### src/rtl/multicycle_control.sv
`default_nettype none
// ============================================================================
// Module      : multicycle_control
// Description : Moore control FSM for a multicycle MIPS-style datapath.
//               Decodes lw, sw, R-type (add/sub/and/or/slt/jr), beq, addi
//               and j. Each output is registered alongside the state it
//               belongs to. Write strobes are masked while reset is high.
// Revision    : 1.0 - initial release
// ============================================================================
module multicycle_control #(
  parameter int ALUCTL_W = 5
) (
  input  logic                clock,
  input  logic                reset,
  input  logic [5:0]          opcode,
  input  logic [5:0]          funct,
  input  logic                zero,
  output logic                PCWrite,
  output logic                IorD,
  output logic                IRWrite,
  output logic                memWrite,
  output logic                memToReg,
  output logic                regDst,
  output logic                regWriteEnable,
  output logic                branch,
  output logic                ALUSrcA,
  output logic                pcEn,
  output logic [1:0]          ALUSrcB,
  output logic [1:0]          PCSrc,
  output logic [ALUCTL_W-1:0] ALUControl,
  output logic [3:0]          state
);

  typedef enum logic [3:0] {
    S_FETCH    = 4'd0,
    S_DECODE   = 4'd1,
    S_MEMADR   = 4'd2,
    S_MEMREAD  = 4'd3,
    S_MEMWB    = 4'd4,
    S_MEMWRITE = 4'd5,
    S_EXECUTE  = 4'd6,
    S_ALUWB    = 4'd7,
    S_BRANCH   = 4'd8,
    S_ADDIEX   = 4'd9,
    S_ADDIWB   = 4'd10,
    S_JUMP     = 4'd11,
    S_JR       = 4'd12
  } state_t;

  localparam logic [5:0] c_op_rtype = 6'b000000;
  localparam logic [5:0] c_op_lw    = 6'b100011;
  localparam logic [5:0] c_op_sw    = 6'b101011;
  localparam logic [5:0] c_op_beq   = 6'b000100;
  localparam logic [5:0] c_op_addi  = 6'b001000;
  localparam logic [5:0] c_op_j     = 6'b000010;

  localparam logic [5:0] c_fn_add = 6'b100000;
  localparam logic [5:0] c_fn_sub = 6'b100010;
  localparam logic [5:0] c_fn_and = 6'b100100;
  localparam logic [5:0] c_fn_or  = 6'b100101;
  localparam logic [5:0] c_fn_slt = 6'b101010;
  localparam logic [5:0] c_fn_jr  = 6'b001000;

  localparam logic [ALUCTL_W-1:0] c_alu_and = ALUCTL_W'(5'b00000);
  localparam logic [ALUCTL_W-1:0] c_alu_or  = ALUCTL_W'(5'b00001);
  localparam logic [ALUCTL_W-1:0] c_alu_add = ALUCTL_W'(5'b00010);
  localparam logic [ALUCTL_W-1:0] c_alu_sub = ALUCTL_W'(5'b00110);
  localparam logic [ALUCTL_W-1:0] c_alu_slt = ALUCTL_W'(5'b00111);

  state_t              r_state;
  state_t              w_next;
  logic                r_pcwrite, r_iord, r_irwrite, r_memwrite, r_memtoreg;
  logic                r_regdst, r_regwe, r_branch, r_alusrca;
  logic [1:0]          r_alusrcb, r_pcsrc;
  logic [ALUCTL_W-1:0] r_aluctl;
  logic                w_pcwrite, w_iord, w_irwrite, w_memwrite, w_memtoreg;
  logic                w_regdst, w_regwe, w_branch, w_alusrca;
  logic [1:0]          w_alusrcb, w_pcsrc;
  logic [ALUCTL_W-1:0] w_aluctl;
  logic [ALUCTL_W-1:0] w_funct_alu;

  // Next-state selection; unused codes fall back to FETCH.
  always_comb begin
    w_next = S_FETCH;
    case (r_state)
      S_FETCH:   w_next = S_DECODE;
      S_DECODE: begin
        case (opcode)
          c_op_lw, c_op_sw: w_next = S_MEMADR;
          c_op_rtype: begin
            case (funct)
              c_fn_jr:                                     w_next = S_JR;
              c_fn_add, c_fn_sub, c_fn_and, c_fn_or, c_fn_slt: w_next = S_EXECUTE;
              default:                                     w_next = S_FETCH;
            endcase
          end
          c_op_beq:  w_next = S_BRANCH;
          c_op_addi: w_next = S_ADDIEX;
          c_op_j:    w_next = S_JUMP;
          default:   w_next = S_FETCH;
        endcase
      end
      S_MEMADR:  w_next = (opcode == c_op_lw) ? S_MEMREAD : S_MEMWRITE;
      S_MEMREAD: w_next = S_MEMWB;
      S_EXECUTE: w_next = S_ALUWB;
      S_ADDIEX:  w_next = S_ADDIWB;
      default:   w_next = S_FETCH;
    endcase
  end

  // ALU operation for an R-type instruction, from its funct field.
  always_comb begin
    w_funct_alu = c_alu_add;
    case (funct)
      c_fn_sub: w_funct_alu = c_alu_sub;
      c_fn_and: w_funct_alu = c_alu_and;
      c_fn_or:  w_funct_alu = c_alu_or;
      c_fn_slt: w_funct_alu = c_alu_slt;
      default:  w_funct_alu = c_alu_add;
    endcase
  end

  // Moore outputs for the state being entered, so they register with it.
  always_comb begin
    w_pcwrite  = 1'b0;
    w_iord     = 1'b0;
    w_irwrite  = 1'b0;
    w_memwrite = 1'b0;
    w_memtoreg = 1'b0;
    w_regdst   = 1'b0;
    w_regwe    = 1'b0;
    w_branch   = 1'b0;
    w_alusrca  = 1'b0;
    w_alusrcb  = 2'b00;
    w_pcsrc    = 2'b00;
    w_aluctl   = c_alu_add;
    case (w_next)
      S_FETCH: begin
        w_alusrcb = 2'b01;
        w_irwrite = 1'b1;
        w_pcwrite = 1'b1;
      end
      S_DECODE:   w_alusrcb = 2'b11;
      S_MEMADR, S_ADDIEX: begin
        w_alusrca = 1'b1;
        w_alusrcb = 2'b10;
      end
      S_MEMREAD:  w_iord = 1'b1;
      S_MEMWRITE: begin
        w_iord     = 1'b1;
        w_memwrite = 1'b1;
      end
      S_MEMWB: begin
        w_memtoreg = 1'b1;
        w_regwe    = 1'b1;
      end
      S_EXECUTE: begin
        w_alusrca = 1'b1;
        w_aluctl  = w_funct_alu;
      end
      S_ALUWB: begin
        w_regdst = 1'b1;
        w_regwe  = 1'b1;
      end
      S_ADDIWB:   w_regwe = 1'b1;
      S_BRANCH: begin
        w_alusrca = 1'b1;
        w_aluctl  = c_alu_sub;
        w_pcsrc   = 2'b01;
        w_branch  = 1'b1;
      end
      S_JUMP: begin
        w_pcsrc   = 2'b10;
        w_pcwrite = 1'b1;
      end
      S_JR: begin
        w_pcsrc   = 2'b11;
        w_pcwrite = 1'b1;
      end
      default: ;
    endcase
  end

  // State and output registers; reset parks everything in FETCH.
  always_ff @(posedge clock or posedge reset) begin
    if (reset) begin
      r_state    <= S_FETCH;
      r_pcwrite  <= 1'b1;
      r_iord     <= 1'b0;
      r_irwrite  <= 1'b1;
      r_memwrite <= 1'b0;
      r_memtoreg <= 1'b0;
      r_regdst   <= 1'b0;
      r_regwe    <= 1'b0;
      r_branch   <= 1'b0;
      r_alusrca  <= 1'b0;
      r_alusrcb  <= 2'b01;
      r_pcsrc    <= 2'b00;
      r_aluctl   <= c_alu_add;
    end else begin
      r_state    <= w_next;
      r_pcwrite  <= w_pcwrite;
      r_iord     <= w_iord;
      r_irwrite  <= w_irwrite;
      r_memwrite <= w_memwrite;
      r_memtoreg <= w_memtoreg;
      r_regdst   <= w_regdst;
      r_regwe    <= w_regwe;
      r_branch   <= w_branch;
      r_alusrca  <= w_alusrca;
      r_alusrcb  <= w_alusrcb;
      r_pcsrc    <= w_pcsrc;
      r_aluctl   <= w_aluctl;
    end
  end

  // Write strobes are held off for the whole reset pulse; the FETCH reset
  // values take effect the moment reset releases, so the first edge fetches.
  assign PCWrite        = r_pcwrite  & ~reset;
  assign IRWrite        = r_irwrite  & ~reset;
  assign memWrite       = r_memwrite & ~reset;
  assign regWriteEnable = r_regwe    & ~reset;
  assign IorD           = r_iord;
  assign memToReg       = r_memtoreg;
  assign regDst         = r_regdst;
  assign branch         = r_branch;
  assign ALUSrcA        = r_alusrca;
  assign ALUSrcB        = r_alusrcb;
  assign PCSrc          = r_pcsrc;
  assign ALUControl     = r_aluctl;
  assign pcEn           = PCWrite | (r_branch & zero);
  assign state          = r_state;

endmodule
`default_nettype wire

### config.mk
export PLATFORM = ihp-sg13g2
export DESIGN_NAME = multicycle_control
export DESIGN_NICKNAME = d
export VERILOG_FILES = /design/src/rtl/multicycle_control.sv
export SDC_FILE = /design/constraint.sdc
export NUM_CORES = 1
export LEC_CHECK = 0
export BUFFER_PORTS_ARGS = -buffer_cell sg13g2_buf_2
export CORE_UTILIZATION = 46
export CTS_CLUSTER_DIAMETER = 60
export DETAILED_ROUTE_END_ITERATION = 7
export PLACE_DENSITY = 0.76
export SETUP_SLACK_MARGIN = 0.1
export SLEW_MARGIN = 20
export SYNTH_ARGS = -nofsm -noshare
export SYNTH_HDL_FRONTEND = slang
export SYNTH_SLANG_ARGS = --single-unit
### constraint.sdc
create_clock -name clock -period 1.3 [get_ports clock]
set_input_delay 0.26 -clock clock [delete_from_list [all_inputs] [get_ports clock]]
set_output_delay 0.26 -clock clock [all_outputs]
set_load 0.02 [all_outputs]
# Yosys cells after proc, flatten, opt, wreduce, memory -nomap -nowiden
# Cells that the tools add are included.
# totals
output_inout_bits	23
inputBits	15
word_cells	75
reg_bits	22
# classes
n_eq_ne	28
n_bitwise	7
n_reduce_logical	10
muxes	17
# op_table
operator	count
6-bit == test (second input constant)	7
4-bit == test (second input constant)	6
4-bit one-hot mux with 6 select lines	1
4-bit by 3-bit == test with 1-bit output (second input constant)	5
4-bit one-hot mux with 5 select lines	1
4-bit by 2-bit == test with 1-bit output (second input constant)	4
6-bit by 4-bit == test with 1-bit output (second input constant)	2
2-bit one-hot mux with 3 select lines	2
3-bit one-hot mux with 4 select lines	1
5-bit one-hot mux with 2 select lines	1
1-bit 2-to-1 mux	9
4-bit by 1-bit == test with 1-bit output (second input constant)	2
4-bit logical NOT	2
4-bit one-hot mux with 2 select lines	1
6-bit by 2-bit == test with 1-bit output (second input constant)	1
6-bit by 3-bit == test with 1-bit output (second input constant)	1
6-bit logical NOT	1
2-bit OR reduction	3
3-bit OR reduction	2
1-bit AND	5
5-bit OR reduction	1
4-bit OR reduction	1
3-bit 2-to-1 mux	1
1-bit inverter	1
1-bit OR	1

# Longest topological paths before layout
# Gate-level depths: netlist of the first run.
# depth
word_depth	8
mapped_depth	9
mapped_depth_nobuf	7

# Worst setup path after synthesis of the first run
# Ideal clock, no wire load.
# synth_timing
path_type	in2reg
startpoint	input port opcode[2]
endpoint	register r_alusrcb[1], in the netlist ALUSrcB[1]
path_slack_ps	31
required_ps	1181
arrival_time_ps	1150
cell_stages	6
cell_sequence	or2_1 or4_1 a221oi_1 a221oi_1 mux2_1 a21o_1
# synth_via
elab_chain_cells	7
elab_cells_between_ends	16
classes_between	8 x eq/ne; 4 x mux; 4 x reduce/logical
# synth_lines
item	line_no	text
start, declared	15	input logic [5:0] opcode,
6-bit == test	88	case (opcode)
2-bit OR reduction	88	
4-bit one-hot mux with 5 select lines (*)	88	
4-bit one-hot mux with 6 select lines (*)	85	case (r_state)
named net w_next[0]	71	state_t w_next;
4-bit by 2-bit == test with 1-bit output / 4-bit == test (equally long branches)	137	case (w_next)
2-bit OR reduction	-	
2-bit one-hot mux with 3 select lines (*)	137	
named net w_alusrcb[1]	78	logic [1:0] w_alusrcb, w_pcsrc;
end signal, assigned	211	r_alusrcb <= w_alusrcb;
end, declared	74	logic [1:0] r_alusrcb, r_pcsrc;
# Mark *: on every way through the listed nets, which the timed path passes. The rest lies on a longest branch.

# Worst setup path in the final report of the first run
# layout_timing
startpoint	register r_state[2], in the netlist state[2]
endpoint	register r_regwe
# layout_via
elab_chain_cells	5
elab_cells_between_ends	12
classes_between	8 x eq/ne; 2 x mux; 2 x reduce/logical
# layout_lines
item	line_no	text
start, declared	70	state_t r_state;
start signal, assigned	201	r_state <= w_next;
4-bit == test, or another cell as far along	85	
4-bit one-hot mux with 6 select lines (*)	85	
4-bit == test / 4-bit by 3-bit == test with 1-bit output (equally long branches)	137	
3-bit OR reduction (no source line) (*)	-	
1-bit 2-to-1 mux (*)	137	
named net w_regwe	77	logic w_regdst, w_regwe, w_branch, w_alusrca;
end signal, assigned	208	r_regwe <= w_regwe;
end, declared	73	logic r_regdst, r_regwe, r_branch, r_alusrca;
# Marked as above.

==> reports/summary.txt, run 1 <==
============================================================================================
Clock slew at reported path FFs                                                      0.06 ns
Average cell area after synthesis                                                   16.4 µm²
Sequential-to-total area share from yosys stat                                         48.8%
Flops & latches, synth                                                                    20
Crit path cell chain                                                            nand2b_2 -> buf_1 -> buf_1 -> buf_1 -> buf_2 -> buf_2 -> buf_1 -> buf_2 -> buf_8 -> buf_8 -> nor2_2 -> or2_1
Net count reported at finish                                                             210
TritonCTS buffer count                                                                     5
Clk Latency, worst-skew pair                                                         0.20 ns
Core Area                                                                           4230 µm²
Sink Count                                                                                20
Final ANT Viol Nets                                                                        0
Largest stage delay, worst path                                                      0.21 ns
Starting density of the core                                                           47.5%
Slowest cell on the critical path                                                   dfrbpq_2
Placed cell areas                                                                   2380 µm²
Post-synthesis mux area share                                                          1.81%
Shortest period the worst path allows                                                1.23 ns
Largest net degree at the start of global routing                                          9
Final slew viol count                                                                      0
Tapcell Cnt                                                                                0
Number of global-route vias before repair                                               1107
Library cell with the largest summed area after synthesis                           dfrbpq_1
Maximum capacitance violations                                                             0
Global-route wire length before repair                                               6920 µm
Number of setup violations in the final report                                             0
Final HPWL from detailed placement                                                   3250 µm
Die Y                                                                                 101 µm
Max clock buf depth                                                                        2
Post-synthesis cell count                                                                122
Post-route clock skew                                                             0.00673 ns
Pwr Density                                                                       731 nW/µm²
Area growth, synth to finish                                                           32.5%
Largest vdd supply drop                                                              8680 µV
Die extent in x                                                                       101 µm
Yosys Warn Count                                                                           1
DR WL/cell                                                                           22.6 µm
Die footprint                                                                      10200 µm²
Antenna diode instance count                                                               0
Max-fanout violation count                                                                 0
Total routing usage reported by global routing                                         6.14%
Count of port buffers added during placement                                              35
Critical path endpoint category                                                    flip-flop
First-pass iteration count of the detailed router                                          4
Cell types with the largest area share after synthesis                          dfrbpq_1 49%, nor2_1 4.0%, a21oi_1 3.6%, nor2b_1 3.6%, inv_1 2.7%
Residual DRC count                                                                         0
Total standard cell area after synthesis                                            2010 µm²
Total number of vias                                                                    1105
Final standard cell area without fillers                                            2660 µm²
Global-route congestion overflow total                                                     0
Most instantiated cells after synthesis                                         20 x dfrbpq_1, 11 x nor2_1, 10 x inv_1
Basic-gate share of the synthesized area counting and, or, nand and nor cells          29.6%
Family of cells with the greatest summed delay on the critical path             buffers and inverters
Setup TNS                                                                               0 ns
Synthesized-area fraction occupied by ao, oa, aoi and oai cells                        9.67%
Top-count cell post-synth                                                           dfrbpq_1
Final critical-path share of the clock period                                          94.7%
CTS tree                                                                                done
Number of hold-repair buffers added at the cts stage                                       0
Worst Tran Pin Value                                                                0.276 ns
Area share of xor/xnor cells in the synthesized design                                 1.45%
Top fanout value on the critical path                                                      5
Leak                                                                                  113 nW
Headroom to the max-slew limit                                                         89.0%
Setup Crit Path Kind                                                              reg -> reg
Total wirelength of the detailed-routed design                                       4360 µm
Worst endpoint required time                                                         1.38 ns
Number of design-rule violations left by the first detailed-router iteration              92
Share of the synthesized area in the top cell type                                     48.8%
Arrival time of data at the critical path endpoint                                   1.31 ns
Final hold violations                                                                      0
Final instance count without filler cells                                                193
Setup repair after global routing missed its margin                                     true
Routability-driven placement congestion ratio                                          0.527
Number of unique standard cell types used by synthesis                                    32
Highest Clock Rate                                                                   812 MHz
Crit path launch type                                                              flip-flop
Main flop type after synthesis                                                      dfrbpq_1
Fraction of final layout cells with drive strength greater than 1                      36.3%
Level count of the clock H-tree                                                            2
Inst Count DP                                                                            171
Critical path buffers and inverters                                                        9
Std cell rows                                                                             17
Ratio of routed vias to standard cells                                                  5.73
Run status                                                                      complete, no violations
HP Class                                                                           in -> reg
Number of antenna violations at the first check in global routing                          0
Power Total                                                                          1.94 mW
Clk root buf                                                                           buf_2
Ports                                                                                     38
Largest family of logic cells by synthesized area                               simple AND/OR/NAND/NOR gates
Number of filler cells placed in the layout                                              230
Crit-path most repeated cell                                                           buf_1
============================================================================================
[layer usage]
layer   global-route usage [%]  routed length, µm
Metal3                    8.95               1770
Metal2                    15.4               2360
Metal5                       0                  0
Metal4                    1.32                230
[flip-flops by register name, summed over array words and instances (netlist names), 2 cells and up]
name,count
state,4
ALUControl,3
ALUSrcB,2
PCSrc,2
[worst paths after layout]
kind / startpoint / end / slack (ns) / cells past startpoint
worst max-delay path: state[2] / r_regwe / 0.07 / 12
worst min-delay path: funct[0] / ALUControl[0] / 0.26 / 3
worst max register to register: state[2] / r_regwe / 0.07 / 12
worst min register to register: state[2] / IorD / 0.30 / 1
max in group asynchronous: reset / ALUSrcB[0] / 0.57 / 3
min in group asynchronous: reset / IorD / 0.45 / 2
[worst reg2reg max path, delay by kind of cell, from the launching register on]
family | cells | stage delay (ns)
buffers and inverters | 9 | 0.64
DFF | 1 | 0.21
and+or+nand+nor | 3 | 0.26
[placed cells by master (no fill, tap or decap), drive strengths merged, types with 2 or more instances in the layout]
master	netlist	layout
or3	2	2
nand2b	4	4
buf	6	76
o21ai	5	5
dfrbpq	20	20
a21o	2	2
nor2b	8	8
a21oi	8	8
or4	2	2
nor4	4	4
mux2	2	2
nor3	5	5
xnor2	2	2
nand3b	3	3
nand2	7	7
inv	10	10
a221oi	2	2
a22oi	2	2
and2	3	3
tielo	1	2
nand3	5	5
nor2	12	12
or2	4	4
[power breakdown]
part	switching [mW]	internal, mW	total (mW)
clock	0.126	0.0765	0.202
sequential	0.0329	0.986	1.02
combinational	0.357	0.365	0.722
[logic make-up after synthesis]
kind of cell,count (synthesis)
xor+xnor,2
simple gates,62
flops,20
buf+inv,16
other cells,1
compound gates,19
mux,2
[stage by stage]
stage	worst slack, ns	hold slack (ns)	util (%)
floorplan	0.0306	0.365	-
global placement	-0.0630	0.305	56.2
detailed placement	-0.0637	0.304	56.2
CTS	0.101	0.253	59.3
global route	0.000799	0.246	62.9
finish	0.0690	0.256	62.9
[area by class of cell]
cell class                 instances  area (µm²)  area share, %
multi-input combinational         85         914           34.4
tie                                2        14.5          0.546
timing repair buffer              71         640           24.1
inverter                          10        59.9           2.25
sequential                        20         983           37.0
clock buffer                       5        45.4           1.71
[repair_timing]
item                                    in CTS  in global routing
pin swaps                                    1                 14
gates resized for setup                      2                 22
hold endpoints to repair                     0                  0
setup buffers                               11                  6
endpoints found under the setup margin       6                 11
Note: power is estimated with default switching activity, not from simulation.
==> run 2: changes to the inputs <==
- CORE_MARGIN: unset -> 22
==> run 2 against run 1 <==
First-iteration DRC count fell by 41%; critical endpoint is now ALUControl[2]; global-route usage fell by 1.4 points; largest cell class unchanged; clock skew fell by 0.0043 ns; via count fell by 7.3%.
==> reports/summary.txt, run 2 (synthesis gave the netlist of run 1 again) <==
===========================================================================================
Final critical-path share of the clock period                                         89.4%   -5.3 points
Metal4 WL post-DR                                                                     49 µm   -79%
Std cell rows                                                                            17   unchanged
Crit path launch type                                                            input port
Ratio of routed vias to standard cells                                                 5.72   about the same
Most frequent cells in the layout                                              43 x buf_2, 19 x buf_1, 17 x dfrbpq_1, 11 x nor2_1
Setup repair after global routing missed its margin                                   false
Die extent in x                                                                      110 µm   +8.9%
Final standard cell area without fillers                                           2480 µm²   -6.6%
Family of cells with the greatest summed delay on the critical path            simple AND/OR/NAND/NOR gates
Number of antenna violations at the first check in global routing                         0   unchanged
Critical path endpoint category                                                   flip-flop
Net count reported at finish                                                            196   -6.7%
Clk Latency, worst-skew pair                                                        0.18 ns   -0.02 ns
Headroom to the max-slew limit                                                        90.7%   +1.7 points
Top fanout value on the critical path                                                     6   +1
Final hold violations                                                                     0   unchanged
Routability-driven placement congestion ratio                                         0.549   +4.1%
HP Class                                                                          in -> reg
Sum of Metal3 wire segment lengths after detailed routing                           1840 µm   +4.0%
Worst hold start                                                                   funct[0]
Run status                                                                     complete, no violations
Total routing usage reported by global routing                                        4.70%   -1.4 points
Critical R2R Launch                                                                state[2]
Die footprint                                                                     12100 µm²   +19%
Starting density of the core                                                          47.5%   unchanged
Clk root buf                                                                          buf_2
Number of setup violations in the final report                                            0   unchanged
Global-route track usage on Metal3                                                    7.32%   -1.6 points
Leading cell type in the layout, fill and taps excluded                               buf_2
Max clock buf depth                                                                       2   unchanged
Final slew viol count                                                                     0   unchanged
Total wirelength of the detailed-routed design                                      4110 µm   -5.8%
TritonCTS buffer count                                                                    5   unchanged
Largest stage delay, worst path                                                     0.21 ns   about the same
Residual DRC count                                                                        0   unchanged
Crit path cell chain                                                           buf_2 -> or3_1 -> nor4_2 -> o21ai_1 -> and3_2 -> or4_1 -> a21oi_1
DR WL/cell                                                                          22.9 µm   +1.6%
Routing usage on Metal2                                                               12.1%   -3.3 points
Most used routing layer                                                              Metal2
Final standard cell utilization of the core                                           58.8%   -4.1 points
Register Area                                                                       985 µm²   +0.18%
Setup Crit Path Kind                                                              in -> reg
Largest vdd supply drop                                                             2830 µV   -67%
Fraction of final layout cells with drive strength greater than 1                     33.0%   -3.3 points
Number of global-route vias before repair                                              1035   -6.5%
Origin of the worst setup path                                                    opcode[3]
Metal4 demand-to-capacity share in global routing                                        0%   -1.3 points
Tapcell Cnt                                                                               0   unchanged
Ports                                                                                    38   unchanged
Leak                                                                                 119 nW   +5.2%
Highest Clock Rate                                                                  860 MHz   +5.9%
CTS tree                                                                               done
Core Area                                                                          4230 µm²   unchanged
Number of hold-repair buffers added at the cts stage                                      0   unchanged
Worst endpoint required time                                                        1.36 ns   -0.02 ns
Total number of vias                                                                   1024   -7.3%
Post-route clock skew                                                            0.00243 ns   -0.00430 ns
Number of design-rule violations left by the first detailed-router iteration             54   -41%
Worst Tran Pin Value                                                               0.232 ns   -0.0431 ns
Global-route congestion overflow total                                                    0   unchanged
Critical path buffers and inverters                                                       1   -8
Placed cell areas                                                                  2390 µm²   +0.53%
Area growth, synth to finish                                                          23.8%
Level count of the clock H-tree                                                           2   unchanged
Die Y                                                                                110 µm   +8.9%
Global-route wire length before repair                                              6210 µm   -10%
Final ANT Viol Nets                                                                       0   unchanged
Area of the multi-input gates                                                       898 µm²   -1.8%
Arrival time of data at the critical path endpoint                                  1.22 ns   -0.09 ns
First-pass iteration count of the detailed router                                         4   unchanged
Number of filler cells placed in the layout                                             242   +5.2%
Slowest cell on the critical path                                                     or4_1
Wire length the detailed router placed on Metal2                                    2220 µm   -6.1%
Maximum capacitance violations                                                            0   unchanged
Largest net degree at the start of global routing                                         9   unchanged
Count of port buffers added during placement                                             35   unchanged
Setup TNS                                                                              0 ns   unchanged
Clock slew at reported path FFs                                                     0.05 ns   about the same
Pwr Density                                                                      682 nW/µm²   -6.7%
Max-fanout violation count                                                                0   unchanged
Largest register FFs                                                                      4   unchanged
Sink Count                                                                               20   unchanged
Shortest period the worst path allows                                               1.16 ns   -0.0687 ns
Final HPWL from detailed placement                                                  3430 µm   +5.8%
Antenna diode instance count                                                              0   unchanged
===========================================================================================
run 2: cell count changes in the layout (fill, tap and decap cells not counted), moves of 2 or more:
| cell | before | now |
|---|---|---|
| buf_8 | 3 | 0 |
| buf_2 | 47 | 43 |
| nor2_2 | 3 | 1 |
| a21oi_1 | 3 | 6 |
| buf_1 | 26 | 19 |
| a21oi_2 | 5 | 2 |
| nor2_1 | 9 | 11 |
run 2: cell type report:
class	count	share of cell area, %
Timing Repair Buffer	57	19.4
Multi-Input combinational cell	85	36.2
Tie cell	2	0.584
Inverter	10	2.34
Clock buffer	5	1.83
Sequential cell	20	39.7
run 2: tightest hold or removal path: cells and delay by family:
family | cells | cell delay (ns)
buffers and inverters | 1 | 0.07
and+or+nand+nor | 1 | 0.04
AOI/OAI and AO/OA | 1 | 0.05
run 2: timing repair:
| item | CTS | global route |
|---|---|---|
| setup buffers | 0 | 1 |
| gates resized for setup | 2 | 11 |
| setup endpoints to repair | 2 | 9 |
| pin swaps | 0 | 6 |
| cloned | 0 | 0 |
run 2: stage by stage:
step	total power, mW	worst slack, ns	instances	hold WS (ns)
2_1_floorplan	1.32	0.0306	123	0.365
3_3_place_gp	1.48	-0.0637	173	0.357
3_5_place_dp	1.49	-0.109	173	0.353
4_1_cts	1.68	0.103	178	0.265
5_1_grt	1.78	0.106	179	0.257
6_report	1.69	0.138	179	0.272
run 2: where the power goes:
group	total, mW	switching (mW)	internal, mW
combinational	0.485	0.280	0.205
clock	0.189	0.113	0.0762
sequential	1.02	0.0316	0.988
run 2: worst paths after layout:
kind                                      end  slack (ns)  depth (start not counted)
worst max-delay path            ALUControl[2]        0.14                          7
worst min-delay path            ALUControl[0]        0.27                          3
worst max register to register  ALUControl[0]        0.18                          7
worst min register to register           IorD        0.33                          1
max in group asynchronous           r_pcwrite        0.55                          3
min in group asynchronous             r_regwe        0.47                          2
run 2: routing by layer:
metal | vias up | share of wire [%]
Metal5 | - | 0
Metal4 | 0 | 1.2
Metal3 | 14 | 45
Metal2 | 465 | 54
Metal1 | 545 | -
==> run 3: changes to the inputs <==
- CORE_UTILIZATION: 46 -> 35
- PLACE_DENSITY: 0.76 -> unset
- SETUP_SLACK_MARGIN: 0.1 -> 0.5
==> run 3 against run 2 <==
Clock skew shrank 0.0014 ns; sequential cell count stayed put; count of clock-buffer cells in the layout grew 3; combinational power up 68%; fmax is 3.4% lower; critical path depth rose by 1; wire length up 29%; die area rose by 18%; largest power group unchanged.
==> reports/summary.txt, run 3 (synthesis gave the netlist of run 1 again) <==
===========================================================================================
Global-route congestion overflow total                                                    0   unchanged
Number of design-rule violations left by the first detailed-router iteration             51   -5.6%
Clock Power Share                                                                     14.1%   +2.9 points
Fraction of final layout cells with drive strength greater than 1                     40.7%   +7.7 points
Leading cell type in the layout, fill and taps excluded                               buf_1
Largest vdd supply drop                                                             6500 µV   +130%
Post-route clock skew                                                           0.000999 ns   -0.00143 ns
Total wirelength of the detailed-routed design                                      5320 µm   +29%
Final standard cell utilization of the core                                           60.4%   +1.7 points
Largest net degree at the start of global routing                                         9   unchanged
Final ANT Viol Nets                                                                       0   unchanged
Sw power                                                                             561 µW   +32%
Final HPWL from detailed placement                                                  3480 µm   +1.3%
Final hold violations                                                                     0   unchanged
Largest stage delay, worst path                                                     0.20 ns   about the same
Wire length the detailed router placed on Metal2                                    3100 µm   +40%
Most frequent cells in the layout                                              49 x buf_1, 37 x buf_2, 16 x dfrbpq_1, 16 x buf_8, 7 x inv_1
Number of global-route vias before repair                                              1180   +14%
Final slew viol count                                                                     0   unchanged
Std cell rows                                                                            19   +2
Crit-path most repeated cell                                                       a221oi_1
Design internal power                                                               1.60 mW   +26%
Internal reg-to-reg setup slack                                                     0.13 ns   -0.05 ns
Crit path cell chain                                                           buf_16 -> or2_1 -> or4_1 -> a221oi_1 -> a221oi_1 -> buf_1 -> mux2_1 -> a21o_1
DR WL/cell                                                                          23.5 µm   +2.5%
Sink Count                                                                               20   unchanged
Tapcell Cnt                                                                               0   unchanged
Core Area                                                                          5410 µm²   +28%
Highest metal layer with signal wires                                                Metal4
Worst hold start                                                                   funct[0]
Sum of Metal3 wire segment lengths after detailed routing                           2100 µm   +14%
Residual DRC count                                                                        0   unchanged
Setup repair after global routing missed its margin                                    true
Level count of the clock H-tree                                                           2   unchanged
Shortest period the worst path allows                                               1.20 ns   +0.0414 ns
Highest Clock Rate                                                                  831 MHz   -3.4%
Headroom to the max-slew limit                                                        87.2%   -3.6 points
TritonCTS buffer count                                                                    5   unchanged
Maximum capacitance violations                                                            0   unchanged
Crit Reg-Reg Endpoint                                                            ALUSrcB[1]
Final critical-path share of the clock period                                         92.6%   +3.2 points
Number of setup violations in the final report                                            0   unchanged
Net count reported at finish                                                            240   +22%
Clock slew at reported path FFs                                                     0.04 ns   about the same
Antenna diode instance count                                                              0   unchanged
Run status                                                                     complete, no violations
Area growth, synth to finish                                                          63.0%
Worst Tran Pin Value                                                               0.322 ns   +0.0896 ns
Clk Latency, worst-skew pair                                                        0.19 ns   about the same
Number of hold-repair buffers added at the cts stage                                      0   unchanged
Critical R2R Launch                                                                state[1]
Ratio of routed vias to standard cells                                                 5.36   -6.3%
Pwr Density                                                                      659 nW/µm²   -3.3%
Cell depth of the worst flop-to-flop path                                                 6   -1
Die Y                                                                                120 µm   +8.8%
Total number of vias                                                                   1211   +18%
Share of power burned in registers                                                    48.0%   -12 points
Critical path endpoint category                                                   flip-flop
Comb pwr share                                                                        37.9%   +9.2 points
Max-fanout violation count                                                                0   unchanged
Instance count along the most critical hold path                                          3   unchanged
Arrival time of data at the critical path endpoint                                  1.28 ns   +0.06 ns
Worst endpoint required time                                                        1.38 ns   +0.02 ns
Die extent in x                                                                      120 µm   +8.8%
Power Total                                                                         2.16 mW   +27%
HP Class                                                                          in -> reg
Crit path launch type                                                            input port
Die footprint                                                                     14300 µm²   +18%
Worst hold endpoint                                                            ALUControl[0]
Metal4 WL post-DR                                                                    116 µm   +140%
Leak                                                                                 160 nW   +35%
Switching portion of total power                                                      26.0%   +0.97 points
Top fanout value on the critical path                                                     4   -2
Ports                                                                                    38   unchanged
Count of port buffers added during placement                                             35   unchanged
Setup Crit Path Kind                                                              in -> reg
Clk root buf                                                                          buf_4
CTS tree                                                                               done
Total routing usage reported by global routing                                        4.81%   +0.10 points
Routability-driven placement congestion ratio                                         0.517   -5.8%
Number of filler cells placed in the layout                                             299   +24%
Max clock buf depth                                                                       2   unchanged
Global-route wire length before repair                                              7530 µm   +21%
Starting density of the core                                                          37.1%   -10 points
Largest register FFs                                                                      4   unchanged
First-pass iteration count of the detailed router                                         4   unchanged
Number of antenna violations at the first check in global routing                         0   unchanged
Slowest cell on the critical path                                                  a221oi_1
===========================================================================================
run 3: through the flow:
step / hold WS [ns] / std cells / setup slack [ns] / TNS [ns] / cell area, µm²
floorplan: 0.365 / 123 / 0.0307 / 0 / 2080
global placement: 0.322 / 182 / -0.0467 / -0.185 / 2490
detailed placement: 0.330 / 182 / -0.0697 / -0.246 / 2490
CTS: 0.265 / 208 / 0.148 / 0 / 2930
global route: 0.273 / 226 / 0.0674 / 0 / 3270
finish: 0.271 / 226 / 0.0964 / 0 / 3270
run 3: timing repair:
action,in CTS,in global routing
pin swaps,18,17
gates resized for setup,29,29
setup buffers,18,18
gates cloned,0,0
setup endpoints to repair,25,26
run 3: layout make-up:
cell class                 instances  area (µm²)  share of cell area (%)
timing repair buffer             101        1140                    34.8
sequential                        20         987                    30.2
clock buffer                       8        94.3                    2.88
multi-input combinational         85         963                    29.5
inverter                          10        74.4                    2.27
tie                                2        14.5                   0.444
run 3: worst max-delay path by stage:
stage / to / cells after the start / start / slack (ns)
after global routing: PCSrc[1] / 11 / state[1] / 0.07
final: ALUSrcB[1] / 8 / opcode[4] / 0.1
after detailed placement: ALUControl[0] / 9 / opcode[3] / -0.07
after CTS: ALUControl[0] / 9 / opcode[4] / 0.15
after floorplan: ALUSrcB[1] / 6 / opcode[2] / 0.03
after global placement: ALUControl[0] / 9 / opcode[3] / -0.05
run 3: power groups by stage:
stage	logic [mW]	registers, mW	clock network, mW
4_1_cts	0.638	1.03	0.315
3_3_place_gp	0.480	1.04	0
6_report	0.817	1.04	0.304
3_5_place_dp	0.486	1.04	0
5_1_grt	0.875	1.04	0.333
2_1_floorplan	0.275	1.07	0
run 3: critical path: cells and delay by family:
family                 cells  cell delay (ns)
muxes                      1             0.12
AOI/OAI and AO/OA          3             0.41
buffers and inverters      2             0.16
and+or+nand+nor            2             0.33
run 3: routing by layer:
layer / GRT usage, % / vias up
Metal5: 0 / -
Metal4: 0 / 0
Metal3: 7.26 / 33
Metal2: 12.7 / 539
Metal1: - / 639
